Note: the PDK is modified. The flow below ran on ASAP7 with modified .lib files, in which the cells' delays, pin capacitances and power were randomly rescaled. The results are therefore not those of the original ASAP7. The other PDK files (.lef, .gds, wire RC) are unchanged.

File: src/rtl/serial_tx_pkg.sv
// Shared definitions for the serial link: state encodings and line levels.
// The receiving end of the link imports the same package.
package serial_tx_pkg;

    typedef enum logic [2:0] {
        ST_IDLE   = 3'd0,
        ST_START  = 3'd1,
        ST_DATA   = 3'd2,
        ST_PARITY = 3'd3,
        ST_STOP   = 3'd4
    } state_e;

    localparam logic IDLE_LEVEL  = 1'b1;
    localparam logic START_LEVEL = 1'b0;

endpackage

File: src/rtl/serial_tx_baud_tick.sv
// Restartable bit-period counter; tick pulses on the last cycle of each bit period.
module baud_tick #(
    parameter int unsigned CLKS_PER_BIT = 4
) (
    input  logic clk,
    input  logic rst,
    input  logic clear,
    output logic tick
);

    localparam int unsigned CNT_W = (CLKS_PER_BIT > 1) ? $clog2(CLKS_PER_BIT) : 1;
    localparam logic [CNT_W-1:0] LAST = CNT_W'(CLKS_PER_BIT - 1);

    logic [CNT_W-1:0] cnt_q;
    logic [CNT_W-1:0] cnt_d;

    assign tick = (cnt_q == LAST);

    always_comb begin
        cnt_d = cnt_q;
        if (clear || tick) begin
            cnt_d = '0;
        end else begin
            cnt_d = cnt_q + CNT_W'(1);
        end
    end

    always_ff @(posedge clk) begin
        if (rst) begin
            cnt_q <= '0;
        end else begin
            cnt_q <= cnt_d;
        end
    end

endmodule

File: src/rtl/serial_tx.sv
// Parallel-in serial-out frame transmitter: start, DATA_W bits LSB first, stop.
// Define SERIAL_TX_PARITY_EN to insert an even-parity bit before the stop bit.
module serial_tx
    import serial_tx_pkg::*;
#(
    parameter int unsigned DATA_W       = 8,
    parameter int unsigned CLKS_PER_BIT = 4
) (
    input  logic              clk,
    input  logic              rst,
    input  logic [DATA_W-1:0] tx_data,
    input  logic              tx_valid,
    output logic              tx_ready,
    output logic              tx_out,
    output logic              busy
);

    localparam int unsigned BIT_W = (DATA_W > 1) ? $clog2(DATA_W) : 1;
    localparam logic [BIT_W-1:0] LAST_BIT = BIT_W'(DATA_W - 1);

    state_e            state_q, state_d;
    logic [DATA_W-1:0] shift_q, shift_d;
    logic [BIT_W-1:0]  bit_q, bit_d;
    logic              tx_out_q, tx_out_d;
    logic              tx_ready_q, tx_ready_d;
    logic              busy_q, busy_d;
    logic              tick;
`ifdef SERIAL_TX_PARITY_EN
    logic              parity_q, parity_d;
`endif

    baud_tick #(
        .CLKS_PER_BIT(CLKS_PER_BIT)
    ) u_baud_tick (
        .clk  (clk),
        .rst  (rst),
        .clear(state_q == ST_IDLE),
        .tick (tick)
    );

    // Next state; outputs are derived from the next state so they register in step.
    always_comb begin
        state_d  = state_q;
        shift_d  = shift_q;
        bit_d    = bit_q;
`ifdef SERIAL_TX_PARITY_EN
        parity_d = parity_q;
`endif
        case (state_q)
            ST_IDLE: begin
                if (tx_valid && tx_ready_q) begin
                    state_d  = ST_START;
                    shift_d  = tx_data;
`ifdef SERIAL_TX_PARITY_EN
                    parity_d = ^tx_data;
`endif
                end
            end
            ST_START: begin
                if (tick) state_d = ST_DATA;
            end
            ST_DATA: begin
                if (tick) begin
                    if (bit_q == LAST_BIT) begin
                        bit_d = '0;
`ifdef SERIAL_TX_PARITY_EN
                        state_d = ST_PARITY;
`else
                        state_d = ST_STOP;
`endif
                    end else begin
                        bit_d   = bit_q + BIT_W'(1);
                        shift_d = shift_q >> 1;
                    end
                end
            end
`ifdef SERIAL_TX_PARITY_EN
            ST_PARITY: begin
                if (tick) state_d = ST_STOP;
            end
`endif
            ST_STOP: begin
                if (tick) state_d = ST_IDLE;
            end
            default: state_d = ST_IDLE;
        endcase

        tx_ready_d = (state_d == ST_IDLE);
        busy_d     = (state_d != ST_IDLE);
        case (state_d)
            ST_START:  tx_out_d = START_LEVEL;
            ST_DATA:   tx_out_d = shift_d[0];
`ifdef SERIAL_TX_PARITY_EN
            ST_PARITY: tx_out_d = parity_d;
`endif
            default:   tx_out_d = IDLE_LEVEL;
        endcase
    end

    always_ff @(posedge clk) begin
        if (rst) begin
            state_q    <= ST_IDLE;
            shift_q    <= '0;
            bit_q      <= '0;
            tx_out_q   <= IDLE_LEVEL;
            tx_ready_q <= 1'b1;
            busy_q     <= 1'b0;
`ifdef SERIAL_TX_PARITY_EN
            parity_q   <= 1'b0;
`endif
        end else begin
            state_q    <= state_d;
            shift_q    <= shift_d;
            bit_q      <= bit_d;
            tx_out_q   <= tx_out_d;
            tx_ready_q <= tx_ready_d;
            busy_q     <= busy_d;
`ifdef SERIAL_TX_PARITY_EN
            parity_q   <= parity_d;
`endif
        end
    end

    assign tx_out   = tx_out_q;
    assign tx_ready = tx_ready_q;
    assign busy     = busy_q;

endmodule
File: config.mk
export PLATFORM = asap7
export DESIGN_NAME = serial_tx
export DESIGN_NICKNAME = d
export VERILOG_FILES = /design/src/rtl/serial_tx_pkg.sv /design/src/rtl/serial_tx_baud_tick.sv /design/src/rtl/serial_tx.sv
export SDC_FILE = /design/constraint.sdc
export NUM_CORES = 1
export LEC_CHECK = 0
export BC_NLDM_LIB_FILES = /design/modified/asap7sc7p5t_AO_RVT_FF_nldm_211120.lib /design/modified/asap7sc7p5t_INVBUF_RVT_FF_nldm_220122.lib /design/modified/asap7sc7p5t_OA_RVT_FF_nldm_211120.lib /design/modified/asap7sc7p5t_SIMPLE_RVT_FF_nldm_211120.lib /design/modified/asap7sc7p5t_SEQ_RVT_FF_nldm_220123.lib
export BUFFER_PORTS_ARGS = -buffer_cell BUFx2_ASAP7_75t_R
export CAP_MARGIN = 0
export CORE_MARGIN = 0.5
export CORE_UTILIZATION = 53
export CORNER = BC
export CTS_BUF_LIST = BUFx4_ASAP7_75t_R
export DETAILED_ROUTE_END_ITERATION = 12
export GPL_ROUTABILITY_DRIVEN = 0
export HOLD_SLACK_MARGIN = 3.0
export PLACE_DENSITY = 0.8
export REMOVE_ABC_BUFFERS = 1
export SLEW_MARGIN = 20
export SYNTH_ARGS = -nofsm -noshare
export SYNTH_HDL_FRONTEND = slang
export SYNTH_SLANG_ARGS = --single-unit
File: constraint.sdc
# times in ps, capacitances in fF
create_clock -name clk -period 110 [get_ports clk]
set_input_delay 22 -clock clk [delete_from_list [all_inputs] [get_ports clk]]
set_output_delay 22 -clock clk [all_outputs]
set_load 2 [all_outputs]
File: asap7_excerpts/config.mk
# Excerpt of asap7/config.mk
# A value set with ?= is a default, which the design's own settings replace.
export DONT_USE_CELLS          = *x1p*_ASAP7* *xp*_ASAP7*
export DONT_USE_CELLS          += SDF* ICG*
export MIN_ROUTING_LAYER       ?= M2
export MIN_CLK_ROUTING_LAYER   ?= M4
export MAX_ROUTING_LAYER       ?= M7
File: asap7_excerpts/tech.lef
# Excerpt of asap7/lef/asap7_tech_1x_201209.lef
LAYER M2
  TYPE ROUTING ;
  DIRECTION HORIZONTAL ;
  WIDTH 0.018 ;
  PITCH 0.045 0.036 ;
END M2
LAYER M3
  TYPE ROUTING ;
  DIRECTION VERTICAL ;
  PITCH 0.036 ;
  WIDTH 0.018 ;
END M3
LAYER M4
  TYPE ROUTING ;
  DIRECTION HORIZONTAL ;
  PITCH 0.048 ;
  WIDTH 0.024 ;
END M4
LAYER M5
  TYPE ROUTING ;
  DIRECTION VERTICAL ;
  PITCH 0.048 ;
  WIDTH 0.024 ;
END M5
LAYER M6
  TYPE ROUTING ;
  DIRECTION HORIZONTAL ;
  PITCH 0.064 ;
  WIDTH 0.032 ;
END M6
LAYER M7
  TYPE ROUTING ;
  DIRECTION VERTICAL ;
  PITCH 0.064 ;
  WIDTH 0.032 ;
  TYPE ROUTING ;
  DIRECTION VERTICAL ;
END M7
# Excerpt of asap7/lef/asap7sc7p5t_28_R_1x_220121a.lef
SITE asap7sc7p5t
  CLASS CORE ;
  SIZE 0.054 BY 0.270 ;
END asap7sc7p5t
File: asap7_excerpts/setRC.tcl
# Excerpt of asap7/setRC.tcl
# Resistance in kohm and capacitance in fF, per um of wire. Final timing uses extracted values instead.
set_layer_rc -layer M2 -resistance 4.62311E-02 -capacitance 1.84542E-01
set_layer_rc -layer M3 -resistance 3.63251E-02 -capacitance 1.53955E-01
set_layer_rc -layer M4 -resistance 2.03083E-02 -capacitance 1.89434E-01
set_layer_rc -layer M5 -resistance 1.93005E-02 -capacitance 1.71593E-01
set_layer_rc -layer M6 -resistance 1.18619E-02 -capacitance 1.76146E-01
set_layer_rc -layer M7 -resistance 1.25311E-02 -capacitance 1.47030E-01
set_wire_rc -signal -resistance 3.23151E-02 -capacitance 1.73323E-01
set_wire_rc -clock -resistance 5.13971E-02 -capacitance 1.44549E-01
File: asap7_excerpts/modified/cells.lib
/* modified .lib (not the original values) */
/* An excerpt, not the whole library; the values are the modified ones that the flow read. It holds,
   for a selection of cell families, the type with the most instances after synthesis (run 1). It
   also covers part of the worst setup path after layout (run 1). Some of that path's arcs have
   their delay table, with only the index points near the path's slews and loads. Further tables are
   examples, with their first few index points only. All files have the units and conditions of the
   first. Other cells, attributes and tables are omitted. */
/* /design/modified/asap7sc7p5t_AO_RVT_FF_nldm_211120.lib (modified) */
library (asap7sc7p5t_AO_RVT_FF_nldm_211120) {
  delay_model : table_lookup;
  capacitive_load_unit (1,ff);
  leakage_power_unit : "1pW";
  time_unit : "1ps";
  voltage_unit : "1V";
  input_threshold_pct_fall : 50;
  input_threshold_pct_rise : 50;
  nom_voltage : 0.77;
  output_threshold_pct_fall : 50;
  output_threshold_pct_rise : 50;
  slew_lower_threshold_pct_fall : 10;
  slew_lower_threshold_pct_rise : 10;
  slew_upper_threshold_pct_fall : 90;
  slew_upper_threshold_pct_rise : 90;
  lu_table_template (delay_template_7x7_x1) {
    variable_1 : input_net_transition;
    variable_2 : total_output_net_capacitance;
  }
  power_lut_template (power_template_7x7_x1) {
    variable_1 : input_transition_time;
    variable_2 : total_output_net_capacitance;
  }
  cell (AOI21x1_ASAP7_75t_R) {
    area : 0.11664;
    leakage_power () {
      value : 113.918;
    }
    pin (Y) {
      direction : output;
      function : "(!A1 * !B) + (!A2 * !B)";
      timing () {
        related_pin : "A1";
        timing_sense : negative_unate;
        timing_type : combinational;
        cell_rise (delay_template_7x7_x1) {
          index_1 ("5, 10, 20");
          index_2 ("0.36, 0.72, 1.44");
          values ( \
            "4.23738, 4.9731, 6.37491", \
            "4.90493, 5.72283, 7.14892", \
            "5.81824, 6.76002, 8.4414" \
          );
        }
      }
      internal_power () {
        related_pin : "B";
        when : "(!A1 * !A2)";
        rise_power (power_template_7x7_x1) {
          index_1 ("5, 10");
          index_2 ("0.36, 0.72");
          values ( \
            "0.496944, 0.50426", \
            "0.488581, 0.49264" \
          );
        }
      }
    }
    pin (A1) {
      direction : input;
      capacitance : 1.27698;
      rise_capacitance : 1.25998;
      fall_capacitance : 1.27698;
    }
    pin (A2) {
      direction : input;
      capacitance : 1.12246;
      rise_capacitance : 1.12151;
      fall_capacitance : 1.12246;
    }
    pin (B) {
      direction : input;
      capacitance : 1.27887;
      rise_capacitance : 1.27887;
      fall_capacitance : 1.2763;
    }
  }
}
/* /design/modified/asap7sc7p5t_INVBUF_RVT_FF_nldm_220122.lib (modified) */
library (asap7sc7p5t_INVBUF_RVT_FF_nldm_211120) {
  lu_table_template (delay_template_7x7_x1) {
    variable_1 : input_net_transition;
    variable_2 : total_output_net_capacitance;
  }
  cell (BUFx2_ASAP7_75t_R) {
    area : 0.0729;
    leakage_power () {
      value : 89.588;
    }
    pin (Y) {
      direction : output;
      function : "A";
      timing () {
        related_pin : "A";
        timing_sense : positive_unate;
        timing_type : combinational;
        cell_rise (delay_template_7x7_x1) {
          index_1 ("5, 10, 20");
          index_2 ("1.44, 2.88");
          values ( \
            "7.05815, 8.33019", \
            "7.90625, 9.17505", \
            "9.40924, 10.6701" \
          );
        }
      }
    }
    pin (A) {
      direction : input;
      capacitance : 0.536649;
      rise_capacitance : 0.536649;
      fall_capacitance : 0.536337;
    }
  }
  cell (INVx1_ASAP7_75t_R) {
    area : 0.04374;
    leakage_power () {
      value : 29.6807;
    }
    pin (Y) {
      direction : output;
      function : "!A";
      timing () {
        related_pin : "A";
        timing_sense : negative_unate;
        timing_type : combinational;
        cell_rise (delay_template_7x7_x1) {
          index_1 ("5, 10, 20");
          index_2 ("0.72, 1.44, 2.88");
          values ( \
            "4.53029, 6.25288, 9.62597", \
            "5.8195, 7.71972, 11.0776", \
            "7.64398, 10.168, 14.1454" \
          );
        }
      }
    }
    pin (A) {
      direction : input;
      capacitance : 0.581159;
      rise_capacitance : 0.581126;
      fall_capacitance : 0.581159;
    }
  }
}
/* /design/modified/asap7sc7p5t_OA_RVT_FF_nldm_211120.lib (modified) */
library (asap7sc7p5t_OA_RVT_FF_nldm_211120) {
  lu_table_template (delay_template_7x7_x1) {
    variable_1 : input_net_transition;
    variable_2 : total_output_net_capacitance;
  }
  cell (OA211x2_ASAP7_75t_R) {
    area : 0.11664;
    leakage_power () {
      value : 113.166;
    }
    pin (Y) {
      direction : output;
      function : "(A1 * B * C) + (A2 * B * C)";
      timing () {
        related_pin : "A1";
        timing_sense : positive_unate;
        timing_type : combinational;
        cell_rise (delay_template_7x7_x1) {
          index_1 ("5, 10, 20");
          index_2 ("1.44, 2.88, 5.76");
          values ( \
            "14.1321, 16.2378, 19.7155", \
            "15.1685, 17.2043, 20.6988", \
            "17.1638, 19.2491, 22.7304" \
          );
        }
      }
    }
    pin (A1) {
      direction : input;
      capacitance : 0.400463;
      rise_capacitance : 0.397113;
      fall_capacitance : 0.400463;
    }
    pin (A2) {
      direction : input;
      capacitance : 0.42211;
      rise_capacitance : 0.42185;
      fall_capacitance : 0.42211;
    }
    pin (B) {
      direction : input;
      capacitance : 0.323393;
      rise_capacitance : 0.323393;
      fall_capacitance : 0.318415;
    }
    pin (C) {
      direction : input;
      capacitance : 0.330973;
      rise_capacitance : 0.330973;
      fall_capacitance : 0.324965;
    }
  }
}
/* /design/modified/asap7sc7p5t_SIMPLE_RVT_FF_nldm_211120.lib (modified) */
library (asap7sc7p5t_SIMPLE_RVT_FF_nldm_250407) {
  lu_table_template (delay_template_7x7) {
    variable_1 : input_net_transition;
    variable_2 : total_output_net_capacitance;
  }
  power_lut_template (power_template_7x7) {
    variable_1 : input_transition_time;
    variable_2 : total_output_net_capacitance;
  }
  cell (AND2x2_ASAP7_75t_R) {
    area : 0.08748;
    pin (Y) {
      direction : output;
      function : "(A * B)";
      timing () {
        related_pin : "B";
        timing_sense : positive_unate;
        timing_type : combinational;
        cell_rise (delay_template_7x7) {
          index_1 ("5, 10, 20");
          index_2 ("1.44, 2.88, 5.76");
          values ( \
            "10.1868, 11.9448, 14.9675", \
            "11.2052, 12.9555, 15.9876", \
            "13.0718, 14.8212, 17.8676" \
          );
        }
      }
    }
    pin (A) {
      direction : input;
      capacitance : 0.520285;
      rise_capacitance : 0.520285;
      fall_capacitance : 0.509897;
    }
    pin (B) {
      direction : input;
      capacitance : 0.53085;
      rise_capacitance : 0.530048;
      fall_capacitance : 0.53085;
    }
  }
  cell (AND3x1_ASAP7_75t_R) {
    area : 0.08748;
    cell_leakage_power : 63.1927;
    leakage_power () {
      value : 63.1927;
    }
    pin (Y) {
      direction : output;
      function : "(A * B * C)";
    }
    pin (A) {
      direction : input;
      capacitance : 0.601056;
      rise_capacitance : 0.600228;
      fall_capacitance : 0.601056;
    }
    pin (B) {
      direction : input;
      capacitance : 0.563451;
      rise_capacitance : 0.563451;
      fall_capacitance : 0.553174;
    }
    pin (C) {
      direction : input;
      capacitance : 0.593784;
      rise_capacitance : 0.593784;
      fall_capacitance : 0.5828;
    }
  }
  cell (NAND2x1_ASAP7_75t_R) {
    area : 0.08748;
    cell_leakage_power : 96.3901;
    leakage_power () {
      value : 96.3901;
    }
    pin (Y) {
      direction : output;
      function : "(!A) + (!B)";
      timing () {
        related_pin : "A";
        timing_sense : negative_unate;
        timing_type : combinational;
        cell_rise (delay_template_7x7) {
          index_1 ("5, 10");
          index_2 ("0.72, 1.44, 2.88");
          values ( \
            "4.73051, 5.95189, 8.32607", \
            "5.73033, 6.959, 9.34935" \
          );
        }
      }
    }
    pin (A) {
      direction : input;
      capacitance : 1.11135;
      rise_capacitance : 1.11135;
      fall_capacitance : 1.07667;
    }
    pin (B) {
      direction : input;
      capacitance : 1.11297;
      rise_capacitance : 1.11131;
      fall_capacitance : 1.11297;
    }
  }
  cell (NOR2x1_ASAP7_75t_R) {
    area : 0.08748;
    cell_leakage_power : 56.8824;
    leakage_power () {
      value : 56.8824;
    }
    pin (Y) {
      direction : output;
      function : "(!A * !B)";
      timing () {
        related_pin : "A";
        timing_sense : negative_unate;
        timing_type : combinational;
        cell_rise (delay_template_7x7) {
          index_1 ("5, 10, 20");
          index_2 ("0.72, 1.44");
          values ( \
            "5.01103, 6.40619", \
            "5.91112, 7.35081", \
            "7.07073, 8.78723" \
          );
        }
      }
    }
    pin (A) {
      direction : input;
      capacitance : 0.806186;
      rise_capacitance : 0.779035;
      fall_capacitance : 0.806186;
    }
    pin (B) {
      direction : input;
      capacitance : 0.817101;
      rise_capacitance : 0.817101;
      fall_capacitance : 0.81565;
    }
  }
  cell (OR3x1_ASAP7_75t_R) {
    area : 0.08748;
    cell_leakage_power : 82.9996;
    leakage_power () {
      value : 82.9996;
    }
    pin (Y) {
      direction : output;
      function : "(A) + (B) + (C)";
      timing () {
        related_pin : "C";
        timing_sense : positive_unate;
        timing_type : combinational;
        cell_fall (delay_template_7x7) {
          index_1 ("10, 20");
          index_2 ("0.72, 1.44");
          values ( \
            "16.7123, 18.7909", \
            "18.0915, 20.1605" \
          );
        }
      }
      internal_power () {
        related_pin : "C";
        rise_power (power_template_7x7) {
          index_1 ("5, 10");
          index_2 ("0.72, 1.44");
          values ( \
            "0.33061, 0.341429", \
            "0.32238, 0.330983" \
          );
        }
      }
    }
    pin (A) {
      direction : input;
      capacitance : 0.640621;
      rise_capacitance : 0.640621;
      fall_capacitance : 0.639418;
    }
    pin (B) {
      direction : input;
      capacitance : 0.600923;
      rise_capacitance : 0.589431;
      fall_capacitance : 0.600923;
    }
    pin (C) {
      direction : input;
      capacitance : 0.633343;
      rise_capacitance : 0.6205;
      fall_capacitance : 0.633343;
    }
  }
  cell (OR4x1_ASAP7_75t_R) {
    area : 0.10206;
    pin (Y) {
      direction : output;
      function : "(A) + (B) + (C) + (D)";
      timing () {
        related_pin : "D";
        timing_sense : positive_unate;
        timing_type : combinational;
        cell_fall (delay_template_7x7) {
          index_1 ("5, 10");
          index_2 ("1.44, 2.88");
          values ( \
            "22.9676, 26.7803", \
            "23.6099, 27.4185" \
          );
        }
      }
    }
    pin (A) {
      direction : input;
      capacitance : 0.643791;
      rise_capacitance : 0.643791;
      fall_capacitance : 0.642272;
    }
    pin (B) {
      direction : input;
      capacitance : 0.601372;
      rise_capacitance : 0.590101;
      fall_capacitance : 0.601372;
    }
    pin (C) {
      direction : input;
      capacitance : 0.600087;
      rise_capacitance : 0.587673;
      fall_capacitance : 0.600087;
    }
    pin (D) {
      direction : input;
      capacitance : 0.617834;
      rise_capacitance : 0.604337;
      fall_capacitance : 0.617834;
    }
  }
  cell (XOR2x2_ASAP7_75t_R) {
    area : 0.16038;
    cell_leakage_power : 115.136;
    leakage_power () {
      value : 115.136;
    }
    pin (Y) {
      direction : output;
      function : "(A * !B) + (!A * B)";
      timing () {
        related_pin : "B";
        timing_sense : non_unate;
        timing_type : combinational;
        cell_rise (delay_template_7x7) {
          index_1 ("10, 20");
          index_2 ("1.44, 2.88, 5.76");
          values ( \
            "19.8058, 21.8539, 25.3398", \
            "22.1148, 24.161, 27.6487" \
          );
        }
      }
    }
    pin (A) {
      direction : input;
      capacitance : 0.965951;
      rise_capacitance : 0.891157;
      fall_capacitance : 0.965951;
    }
    pin (B) {
      direction : input;
      capacitance : 1.04929;
      rise_capacitance : 1.04929;
      fall_capacitance : 1.04294;
    }
  }
}
/* /design/modified/asap7sc7p5t_SEQ_RVT_FF_nldm_220123.lib (modified) */
library (asap7sc7p5t_SEQ_RVT_FF_nldm_220123) {
  lu_table_template (delay_template_7x7) {
    variable_1 : input_net_transition;
    variable_2 : total_output_net_capacitance;
  }
  power_lut_template (passive_power_template_7x1) {
    variable_1 : input_transition_time;
  }
  cell (DFFHQNx1_ASAP7_75t_R) {
    area : 0.2916;
    leakage_power () {
      value : 132.614;
    }
    pin (QN) {
      direction : output;
      function : "IQN";
      timing () {
        related_pin : "CLK";
        timing_sense : non_unate;
        timing_type : rising_edge;
        cell_fall (delay_template_7x7) {
          index_1 ("5, 10");
          index_2 ("0.72, 1.44");
          values ( \
            "25.4546, 28.2733", \
            "26.6593, 29.4805" \
          );
        }
      }
    }
    pin (CLK) {
      direction : input;
      capacitance : 0.454149;
      rise_capacitance : 0.450181;
      fall_capacitance : 0.454149;
      internal_power () {
        when : "(!D * !QN)";
        fall_power (passive_power_template_7x1) {
          index_1 ("5, 10, 20");
          values ( \
            "0.912422, 0.905057, 0.898503" \
          );
        }
      }
    }
    pin (D) {
      direction : input;
      capacitance : 0.540574;
      rise_capacitance : 0.540574;
      fall_capacitance : 0.538753;
    }
    ff (IQN,IQNN) {
      clocked_on : "CLK";
      next_state : "!D";
    }
  }
}
Results with the modified .lib:
# Word-level counts from Yosys, hierarchy flattened
# Cells that the tools add are included.
# word_totals
reg_bits	19
input_bits	11
out_inout_bits	3
wordCells	41
# classes
add_sub_neg	2
n_eq_ne	10
muxes	12
n_reduce_logical	9
# op_table
op	n
8-bit two-way mux	3
3-bit two-way mux	6
8-bit one-hot mux with 2 select lines	1
3-bit one-hot mux with 4 select lines	1
3-bit by 1-bit == test with 1-bit output, second input constant	2
3-bit by 2-bit == test with 1-bit output, second input constant	2
3-bit == test, second input constant	2
3-bit logical NOT	2
2-bit inequality test, second input constant	2
4-bit AND reduction	1
3-bit by 1-bit adder with 3-bit output, second input constant	1
3-bit nonzero test	1
2-bit by 1-bit adder with 2-bit output, second input constant	1
2-bit == test, second input constant	1
2-bit by 1-bit inequality test with 1-bit output, second input constant	1
1-bit one-hot mux with 2 select lines	1
2-bit AND reduction	1
2-bit nonzero test	1
2-bit OR reduction	1
1-bit logical AND	1
1-bit logical OR	1

# Depth between registers and ports, before layout
# Gate-level depths: netlist (run 1).
# depth
word_depth	6
mapped_depth	5
ltp_nobuf	4

# Modules after synthesis
# A second synthesis (run 1) with hierarchy kept.
# hier_totals
cells_unflattened	98
hier_area_um2	13.107
# modules_own_cells
mod	n_inst	cells_each	area_per_inst_um2	seq_area_each_um2
serial_tx	1	91	11.941	4.957
baud_tick	1	7	1.166	0.583

# Worst setup path before layout (run 1)
# OpenSTA, ideal clock, no wires.
# synth_timing
path_type	reg2reg
start	register u_baud_tick.cnt_q[0]
end	register bit_q[2]
setup_ps	11.7
arrival_time_ps	109.1
t_required_ps	98.3
path_slack_ps	-10.8
path_stages_with_launch	5
path_buffers	0
synth_period_minus_slack_ps	120.8
cell_sequence	DFFHQNx1 OR3x1 OR4x1 XOR2x2 AND2x2
# synth_between
elab_chain_len	2
# synth_lines
item	line	source
start, declared	serial_tx_baud_tick.sv:14	logic [CNT_W-1:0] cnt_q;
start signal, assigned	serial_tx_baud_tick.sv:32	cnt_q <= cnt_d;
2-bit == test	serial_tx_baud_tick.sv:17	assign tick = (cnt_q == LAST);
2-bit AND reduction (no line)	--	
end signal, assigned	serial_tx.sv:114	bit_q <= bit_d;
end, declared	serial_tx.sv:23	logic [BIT_W-1:0] bit_q, bit_d;
# Every way passes these cells.
# A chain may end at the register's enable or synchronous reset.

# Worst setup path in the final report (run 1)
# layout_timing
start	register u_baud_tick.cnt_q[1]
end	register bit_q[2]
# Same word-level chain as after synthesis.

# Use of the excerpt's cells after synthesis (run 1)
# synth_cells_by_type
cell	n	area_um2
DFFHQNx1	19	5.540
INVx1	15	0.656
OR3x1	10	0.875
AOI21x1	8	0.933
AND3x1	6	0.525
OA211x2	3	0.350
OR4x1	3	0.306
AND2x2	3	0.262
NAND2x1	3	0.262
NOR2x1	3	0.262
BUFx2	3	0.219
XOR2x2	2	0.321
other types (12)	20	2.712
total	98	13.224

# Worst setup path after layout (run 1), arc by arc
# Extracted parasitics: loads include the wires, and delays are computed at the effective capacitance, not at the whole load.
# layout_path_start
path_type	reg2reg
launch_clk_at_ps	20.8
# layout_arcs
cell	arc	edge_in_out	wire_delay_in_ps	in_slew_ps	load_cap_fF	arc_delay_ps	t_out_ps
DFFHQNx1	CLK -> QN	rise -> fall	0.0	9.1	1.41	29.1	49.9
OR3x1	C -> Y	fall -> fall	0.1	13.5	1.33	18.9	68.9
OR4x1	D -> Y	fall -> fall	0.1	9.5	1.77	24.4	93.4
XOR2x2	B -> Y	fall -> rise	0.1	12.7	0.55	19.1	112.6
AND2x2	B -> Y	rise -> rise	0.0	4.9	0.58	9.1	121.7
# layout_capture
arrival_time_ps	121.8
t_required_ps	124.5
path_slack_ps	2.7

Results with the modified .lib:
==> results of run 1 <==
-- area by class of cell --
type	instances	area, sq um	area share [%]
Sequential cell	19	5.54	33.3
Clock inverter	1	0.0583	0.350
Inverter	15	0.656	3.94
Clock buffer	3	0.306	1.84
Tap cell	36	1.05	6.30
Multi-Input combinational cell	58	6.49	39.0
Timing Repair Buffer	30	2.55	15.3
-- how the worst max path moves through the flow --
stage | end | slack (ps) | start
floorplan | busy | -24 | state_q[2]
finish | bit_q[2] | 3 | u_baud_tick.cnt_q[1]
detailed placement | bit_q[2] | -0.2 | u_baud_tick.cnt_q[1]
CTS | bit_q[2] | 3 | u_baud_tick.cnt_q[1]
global placement | bit_q[2] | 0.4 | u_baud_tick.cnt_q[1]
global route | busy | 0.9 | state_q[1]
-- stage by stage --
stage	worst slack (ps)	total power, mW	area, sq um	utilization, %
floorplan	-23.8	0.434	12.7	-
global placement	0.353	0.480	16.3	68.2
detailed placement	-0.246	0.481	16.3	68.2
CTS	2.83	0.648	16.7	69.7
global route	0.860	0.659	16.7	69.7
finish	2.67	0.646	16.7	69.7
-- sequential cells by signal (all words and copies together), names as in the netlist --
signal,flops
bit_q,3
tx_out,1
u_baud_tick.cnt_q,2
state_q,3
tx_ready,1
shift_q,8
busy,1
-- report_power, final --
part	total, mW	switching, mW	internal [mW]
clock	0.172	0.0762	0.0960
combinational	0.113	0.0485	0.0642
sequential	0.361	0.00732	0.354
total	0.646	0.132	0.514
-- cell families (layout without fill, tap and decap cells) --
group                     Yosys count  count (layout)  synth area share, %
and+or+nand+nor                    35              35                 25.1
AOI/OAI and AO/OA                  21              21                 21.5
buffers and inverters              21              49                 9.04
DFF                                19              19                 41.9
xor gates and xnor gates            2               2                 2.43
-- placed cells by master, fill, tap and decap left out --
master	instances
OA221x2	1
AND3x1	6
NOR3x1	2
OR2x2	1
OR4x1	3
DFFHQNx1	19
BUFx6f	2
AOI22x1	6
OR3x1	10
OR3x2	1
BUFx2	13
AO31x2	1
OA211x2	3
NOR2x1	3
BUFx3	15
BUFx4	3
NAND2x1	3
INVx1	15
OA21x2	1
AOI21x1	8
OAI21x1	1
AND2x2	3
AND4x1	2
XOR2x2	2
AND5x1	1
INVx2	1
-- routing by layer --
layer / wire length, um / track usage [%] / vias up
M1: - / - / 393
M2: 76 / 16.8 / 482
M3: 100 / 15.2 / 41
M4: 14 / 2.30 / 14
M5: 8 / 3.87 / 0
M6: 0 / 0 / 0
M7: 0 / 0 / -
-- worst register-to-register path, stage by stage (launching register included) --
cell	delay [ps]
DFFHQNx1	29
OR3x1	19
OR4x1	24
XOR2x2	19
AND2x2	9
==> metrics.cfg, run 1 <==
[critical_path]
worstSetupStartpointType = register
slowest_delay_ps = 29
path_cells = OR3x1, OR4x1, XOR2x2, AND2x2
crit_fanout = 2
rr_worst_depth = 4
critical_path_class = register to register
r2r-start = u_baud_tick.cnt_q[1]
r2r_setup_slack_ps = 3
critPathCaptureType = register
cp_data_arrival_time_ps = 122
worst_r2r_endpoint = bit_q[2]
path_depth = 4
path_buf_inv = 0
crit_family = simple AND/OR/NAND/NOR gates
cp.required_ps = 124
cp_slowest_cell = DFFHQNx1

[die]
initial_utilization_pct = 55.4
num_io_pins = 14
rows = 18
die_h_um = 6.00
fp.dieW_um = 6.00
die_area_sq_um = 35.9
core_sq_um = 23.9

[logic_synthesis]
async_flop_share_pct = 0
synthFlopType = DFFHQNx1
synth_common_cells = DFFHQNx1, INVx1, OR3x1, AOI21x1
ys_seq_area_share_pct = 41.9
netlist_top_cells_area = DFFHQNx1, AOI21x1, AOI22x1, OR3x1, INVx1
netlist_area_sq_um = 13.2
synth.most_common_cell = DFFHQNx1
synth_cell_types = 24
yosys.area.top_type_share_pct = 41.9
yosys_register_bits = 19
synth.avg_cell_area_sq_um = 0.135
synthCells = 98
yosysWarningCount = 1
yosys.area.top_type = DFFHQNx1

[finish]
nNetsFinal = 138
n_antenna_cell = 0
n_fill_cell = 119
area_growth_pct = 25.9
stdcell_count = 162
drive_above_1_share_pct = 37.3

[sta]
setup_violations = 0
relSlewSlack_pct = 92.6
hold_viol = 0
fmax_ghz = 9.32
rsz0062_at_grt = no
finClkSkew_ps = 1.65
slew_violations = 0
tns_ps = 0
finalCriticalPeriod_ps = 107
fin_crit_sh_pct = 97.6
timing.hold.ws_ps = 7.90
tightest_slew_ps = 23.7

[power_and_ir_drop]
ir_drop_mv = 14.2
powerDensity_mw_per_mm2 = 38800
p_leak_nw = 11.0

[outcome]
outcome = completed

[place]
placed_cells = 158
dp_hpwl_um = 153
portBuffers = 13

[clock_tree]
clockBufferDepth = 2
cts_tree = built
post-cts-setup-buffers = 0
root_buffer = BUFx4
htreeDepth = 1
cts.sinks = 19
ctsResizeCount = 0
holdBufCountCts = 0
cts_made_buffers = 3
path_clk_slew_ps = 9
clock_latency_ps = 21

[drt]
drcViolationCount = 0
post_drt_wl_per_cell_um = 1.23
wirelength_um = 200
ant_nets = 0
vias = 930
firstDrtPassIters = 3
avgViaCountPerCell = 5.74
drt-initial-drc-count = 12

[min_path]
hold_end = shift_q[7]
hp-start = tx_data[7]
worst_hold_path.num_cells = 3
hp-class = input pin to register

[grt]
grt_overflow = 0
grt_max_degree = 15
grt_pass1_vias = 873
grt_pass1_wl_um = 344
grt_use_total_pct = 7.77

[run]
cap_violations = 0

(Power assumes the default switching activity.)
==> run 2, diff against run 1 <==
--- a/config.mk
+++ b/config.mk
@@ -8,6 +8,7 @@
 export BC_NLDM_LIB_FILES = /design/modified/asap7sc7p5t_AO_RVT_FF_nldm_211120.lib /design/modified/asap7sc7p5t_INVBUF_RVT_FF_nldm_220122.lib /design/modified/asap7sc7p5t_OA_RVT_FF_nldm_211120.lib /design/modified/asap7sc7p5t_SIMPLE_RVT_FF_nldm_211120.lib /design/modified/asap7sc7p5t_SEQ_RVT_FF_nldm_220123.lib
 export BUFFER_PORTS_ARGS = -buffer_cell BUFx2_ASAP7_75t_R
 export CAP_MARGIN = 0
+export CORE_ASPECT_RATIO = 0.75
 export CORE_MARGIN = 0.5
 export CORE_UTILIZATION = 53
 export CORNER = BC
@@ -16,7 +17,6 @@
 export GPL_ROUTABILITY_DRIVEN = 0
 export HOLD_SLACK_MARGIN = 3.0
 export PLACE_DENSITY = 0.8
-export REMOVE_ABC_BUFFERS = 1
 export SLEW_MARGIN = 20
 export SYNTH_ARGS = -nofsm -noshare
 export SYNTH_HDL_FRONTEND = slang
Results with the modified .lib:
==> run 2 against run 1 <==
Against the previous run: first-iteration DRC count grew to 2.5 times the previous value; register-to-register slack hardly changed; combinational power hardly changed; routed wire length is 8.5% higher; clock power is 12% higher; non-clock buffer count is 3 higher; count of clock-buffer cells in the layout is 1 higher.
==> metrics.cfg, run 2 (synthesized netlist as in run 1, its figures left out) <==
[drt]
route.m4.wl_um = 18  ; +29%
drcViolationCount = 0  ; unchanged
m3_length_um = 108  ; +8.0%
wl_m2_um = 85  ; +12%
avgViaCountPerCell = 6.03  ; +5.1%
post_drt_wl_per_cell_um = 1.36  ; +11%
drt-initial-drc-count = 30  ; +18
wirelength_um = 217  ; +8.5%
ant_nets = 0  ; unchanged
firstDrtPassIters = 2  ; -1
vias = 959  ; +3.1%

[power_and_ir_drop]
pwr-share-comb_pct = 16.9  ; -0.5 points
p_leak_nw = 11.5  ; +3.9%
ir_drop_mv = 15.0  ; +5.9%
totalPowerFinal_uw = 669  ; +3.5%
powerDensity_mw_per_mm2 = 39500  ; +1.8%
seq_power_share_pct = 54.2  ; -1.7 points
p_sw_share_pct = 19.1  ; -1.3 points
netSwitchingPower_uw = 128  ; -3.2%
clkPwrFrac_pct = 28.9  ; +2.2 points
intPower_uw = 541  ; +5.3%

[sta]
tightest_slew_ps = 24.7  ; +0.989 ps
hold_viol = 0  ; unchanged
finalCriticalPeriod_ps = 107  ; -0.0149 ps
slew_violations = 0  ; unchanged
finClkSkew_ps = 0.914  ; -0.735 ps
fmax_ghz = 9.32  ; about the same
fin_crit_sh_pct = 97.6  ; about the same
setup_violations = 0  ; unchanged
relSlewSlack_pct = 92.3  ; -0.31 points
rsz0062_at_grt = no

[grt]
gr-usage-m3_pct = 16.5  ; +1.3 points
grt_pass1_wl_um = 360  ; +4.7%
use_m4_pct = 4.02  ; +1.7 points
grt_overflow = 0  ; unchanged
grt_use_total_pct = 8.23  ; +0.46 points
grt_pass1_vias = 930  ; +6.5%
grt_util_m2_pct = 18.0  ; +1.2 points
busiest_layer = M2
grt_max_degree = 15  ; unchanged

[critical_path]
critical_path_class = register to register
cp.required_ps = 123  ; about the same
critPathCaptureType = register
worstSetupStartpointType = register
path_cells = OR3x1, OR4x1, XOR2x2, AND2x2
cp_data_arrival_time_ps = 121  ; about the same
cp_slowest_cell = DFFHQNx1
slowest_delay_ps = 29  ; about the same
crit_fanout = 2  ; unchanged

[outcome]
outcome = completed

[logic_synthesis]
synth_nets = 109

[finish]
final_common_cell = BUFx3
n_antenna_cell = 0  ; unchanged
nNetsFinal = 141  ; +2.2%
regMostFlops = shift_q
largest_reg_flops = 8  ; unchanged
drive_above_1_share_pct = 41.1  ; +3.8 points
top_regs = shift_q: 8 flops, bit_q: 3 flops, state_q: 3 flops
final_cell_mix = BUFx3, DFFHQNx1, INVx1
area_growth_pct = 28.0
stdcell_area_sq_um = 16.9  ; +1.7%

[clock_tree]
holdBufCountCts = 0  ; unchanged
root_buffer = BUFx4
clockBufferDepth = 2  ; unchanged
cts.sinks = 19  ; unchanged
htreeDepth = 1  ; unchanged
cts_tree = built
cts_made_buffers = 3  ; unchanged
clock_latency_ps = 20  ; about the same
path_clk_slew_ps = 8  ; about the same

[place]
place_area_sq_um = 16.3  ; +0.27%
portBuffers = 13  ; unchanged
dp_hpwl_um = 170  ; +11%

[die]
fp.dieW_um = 6.77  ; +13%
num_io_pins = 14  ; unchanged
rows = 15  ; -3
die_area_sq_um = 36.0  ; +0.26%
core_sq_um = 23.2  ; -2.9%
initial_utilization_pct = 57.0  ; +1.7 points
die_h_um = 5.33  ; -11%

[run]
cap_violations = 0  ; unchanged

[min_path]
hp-class = input pin to register

run 2: per-layer routing:
metal,vias to the layer above,part of all wire [%]
M1,399,-
M2,501,39
M3,48,50
M4,11,8.3
M5,0,1.8
M6,0,0
M7,-,0
run 2: final timing paths:
| kind | start | to | slack, ps | depth (start not counted) |
|---|---|---|---|---|
| max | state_q[1] | bit_q[2] | 3 | 4 |
| min | tx_data[7] | shift_q[7] | 9 | 3 |
| max reg2reg | state_q[1] | bit_q[2] | 3 | 4 |
| min reg2reg | shift_q[1] | shift_q[1] | 34 | 2 |
run 2: per-stage QoR:
stage	setup WS [ps]	TNS (ps)	instances	hold WS [ps]	util, %
CTS	0.984	0	157	8.33	72.3
finish	2.68	0	159	8.55	73.0
detailed placement	-1.35	-1.60	153	30.0	70.4
global route	1.42	0	159	8.57	73.0
global placement	0.455	0	153	30.0	70.4
floorplan	-9.85	-33.6	98	23.2	-
run 2: what timing repair did:
action | in CTS | in global routing
hold endpoints to repair | 0 | 0
setup buffers | 0 | 2
resized for setup | 1 | 0
endpoints found under the setup margin | 1 | 1
pin swaps | 0 | 1
run 2: power by group through the flow:
stage,combinational (mW),sequential (mW),clock [mW]
after global placement,0.111,0.370,0
after global routing,0.117,0.363,0.200
after CTS,0.113,0.363,0.195
final,0.113,0.362,0.193
after detailed placement,0.113,0.370,0
after floorplan,0.0740,0.370,0
run 2: layout make-up:
type                       count  area (sq um)
multi-input combinational     58          6.66
timing repair buffer          33          2.76
tap                           30         0.875
fill                         124          6.25
inverter                      15         0.671
clock buffer                   4         0.408
sequential                    19          5.55
run 2: worst max-delay path: cells and delay by family, from the launching register on:
kind          cells  cell delay, ps
xor+xnor          1              19
flops             1              29
simple gates      3              52
==> run 3, diff against run 2 <==
--- a/config.mk
+++ b/config.mk
@@ -20,4 +20,6 @@
 export SLEW_MARGIN = 20
 export SYNTH_ARGS = -nofsm -noshare
 export SYNTH_HDL_FRONTEND = slang
+export SYNTH_HIERARCHICAL = 1
+export SYNTH_MINIMUM_KEEP_SIZE = 0
 export SYNTH_SLANG_ARGS = --single-unit
Results with the modified .lib:
==> run 3 against run 2 <==
Against the previous run: flip-flop and latch count unchanged; area after synthesis is 0.88% lower; worst setup slack lost 2.6 ps; count of clock-buffer cells in the layout is the same; design area grew 0.78%; via count increased by 6.0%; die area is 0.71% lower; register-to-register slack worse by 3 ps; clock power is essentially flat.
==> metrics.cfg, run 3 <==
[finish]
area_growth_pct = 30.1
n_antenna_cell = 0  ; unchanged
regMostFlops = shift_q
final_util_pct = 74.3  ; +1.3 points
n_fill_cell = 103  ; -17%
final_common_cell = INVx1
final_cell_mix = INVx1, DFFHQNx1, BUFx3
largest_reg_flops = 8  ; unchanged
nNetsFinal = 142  ; +0.71%
top_regs = shift_q: 8 flops, bit_q: 3 flops, state_q: 3 flops
drive_above_1_share_pct = 40.0  ; -1.1 points

[clock_tree]
ctsResizeCount = 0  ; -1
htreeDepth = 1  ; unchanged
cts.sinks = 19  ; unchanged
path_clk_slew_ps = 9  ; about the same
clock_latency_ps = 21  ; about the same
clockBufferDepth = 2  ; unchanged
root_buffer = BUFx4
cts_made_buffers = 3  ; unchanged
cts_tree = built

[grt]
grt_max_degree = 12  ; -3
grt_pass1_wl_um = 367  ; +1.9%
grt_pass1_vias = 913  ; -1.8%
grt_use_total_pct = 8.46  ; +0.23 points
grt_overflow = 0  ; unchanged

[logic_synthesis]
synth_cell_types = 29  ; +21%
netlist_top_cells_area = DFFHQNx1, AOI21x1, AOI22x1, INVx1, OR3x1
yosys.area.top_type = DFFHQNx1
yosys_register_bits = 19  ; unchanged
yosys.area.top_type_share_pct = 42.3  ; +0.37 points
synthCells = 98  ; unchanged
synth_common_cells = DFFHQNx1, INVx1, OR3x1, AOI21x1, AOI22x1
yosysWarningCount = 33  ; +32
synth.avg_cell_area_sq_um = 0.134  ; -0.88%
synth_nets = 109  ; unchanged
synthFlopType = DFFHQNx1
ys_seq_area_share_pct = 42.3  ; +0.37 points
async_flop_share_pct = 0  ; unchanged
netlist_area_sq_um = 13.1  ; -0.88%

[drt]
firstDrtPassIters = 2  ; unchanged
avgViaCountPerCell = 6.36  ; +5.4%
vias = 1017  ; +6.0%
drcViolationCount = 0  ; unchanged
post_drt_wl_per_cell_um = 1.44  ; +5.3%
wirelength_um = 230  ; +6.0%
ant_nets = 0  ; unchanged
drt-initial-drc-count = 27  ; -10%

[die]
core_sq_um = 23.0  ; -0.94%
initial_utilization_pct = 57.1  ; about the same
rows = 15  ; unchanged
die_h_um = 5.31  ; -0.34%
fp.dieW_um = 6.74  ; -0.37%
num_io_pins = 14  ; unchanged
die_area_sq_um = 35.8  ; -0.71%

[critical_path]
critical_path_class = register to register
worstSetupStartpointType = register
critPathCaptureType = register
cp_data_arrival_time_ps = 123  ; +2 ps
cp.required_ps = 123  ; about the same
crit_fanout = 4  ; +2

[sta]
fmax_ghz = 9.10  ; -2.4%
finalCriticalPeriod_ps = 110  ; +2.62 ps
fin_crit_sh_pct = 99.9  ; +2.4 points
tightest_slew_ps = 27.8  ; +3.09 ps
hold_viol = 0  ; unchanged
slew_violations = 0  ; unchanged
tns_ps = 0  ; unchanged
rsz0062_at_grt = yes
finClkSkew_ps = 1.16  ; +0.246 ps
relSlewSlack_pct = 91.3  ; -0.96 points
setup_violations = 0  ; unchanged

[power_and_ir_drop]
powerDensity_mw_per_mm2 = 39300  ; -0.52%
totalPowerFinal_uw = 670  ; +0.25%
ir_drop_mv = 19.6  ; +31%
p_leak_nw = 11.7  ; +2.4%

[place]
portBuffers = 13  ; unchanged
dp_hpwl_um = 172  ; +1.2%

[min_path]
hp-class = input pin to register

[outcome]
outcome = completed

[run]
cap_violations = 0  ; unchanged

==> run 3: changes by cell type after synthesis, sizes merged, moves of 2 or more <==
cell	change
INV	+5
AND3	-2
AO21	+2
BUF	-2
OA211	-2
==> run 3: worst max-delay path, cell delays in order (launching register included) <==
cell and delay (ps):
DFFHQNx1 32, OR3x1 23, AND5x2 14, BUFx3 9
OR3x1 17, AOI21x1 6
==> run 3: worst paths after layout <==
kind | slack (ps) | start | cells past startpoint | to
max | 0.06 | bit_q[1] | 5 | shift_q[1]
min | 8 | tx_data[5] | 3 | shift_q[5]
max reg2reg | 0.06 | bit_q[1] | 5 | shift_q[1]
min reg2reg | 35 | shift_q[2] | 2 | shift_q[2]
==> run 3: kinds of logic (layout without fill, tap and decap cells) <==
logic type | after synthesis | in the layout | share of synthesized area [%]
xor gates and xnor gates | 2 | 2 | 2.56
buffers and inverters | 24 | 56 | 10.2
AOI/OAI and AO/OA | 23 | 23 | 22.4
DFF | 19 | 19 | 42.3
and+or+nand+nor | 30 | 30 | 22.6
==> run 3: report_power, final <==
| group | total [mW] | switching (mW) | internal [mW] |
|---|---|---|---|
| registers | 0.364 | 0.00854 | 0.356 |
| clock network | 0.195 | 0.0727 | 0.122 |
| logic | 0.111 | 0.0493 | 0.0617 |
| total | 0.670 | 0.131 | 0.540 |
==> run 3: repair_timing <==
item,in CTS,in global routing
hold buffers,0,0
pin swaps,1,8
setup buffers,0,4
setup endpoints to repair,1,9
==> run 3: final cells by class <==
type	count	area, sq um	area share, %
Tap cell	30	0.875	5.13
Clock buffer	4	0.408	2.39
Multi-Input combinational cell	55	6.46	37.9
Timing Repair Buffer	32	2.84	16.7
Sequential cell	19	5.57	32.6
Inverter	20	0.904	5.30
==> run 3: through the flow <==
| stage | instances | instance area, sq um | hold slack (ps) | setup slack (ps) |
|---|---|---|---|---|
| floorplan | 98 | 13.5 | 22.8 | -2.13 |
| global placement | 152 | 16.2 | 29.8 | -0.423 |
| detailed placement | 152 | 16.2 | 30.1 | -3.01 |
| CTS | 156 | 16.6 | 8.37 | 0.131 |
| global route | 160 | 17.1 | 8.11 | -0.814 |
| finish | 160 | 17.1 | 8.43 | 0.0597 |
==> run 3: metal layers <==
metal | global-route usage [%] | wire length, um | up-vias
M1 | - | - | 395
M2 | 19.6 | 89 | 543
M3 | 16.4 | 115 | 68
M4 | 3.53 | 22 | 11
M5 | 2.00 | 4 | 0
M6 | 0 | 0 | 0
M7 | 0 | 0 | -
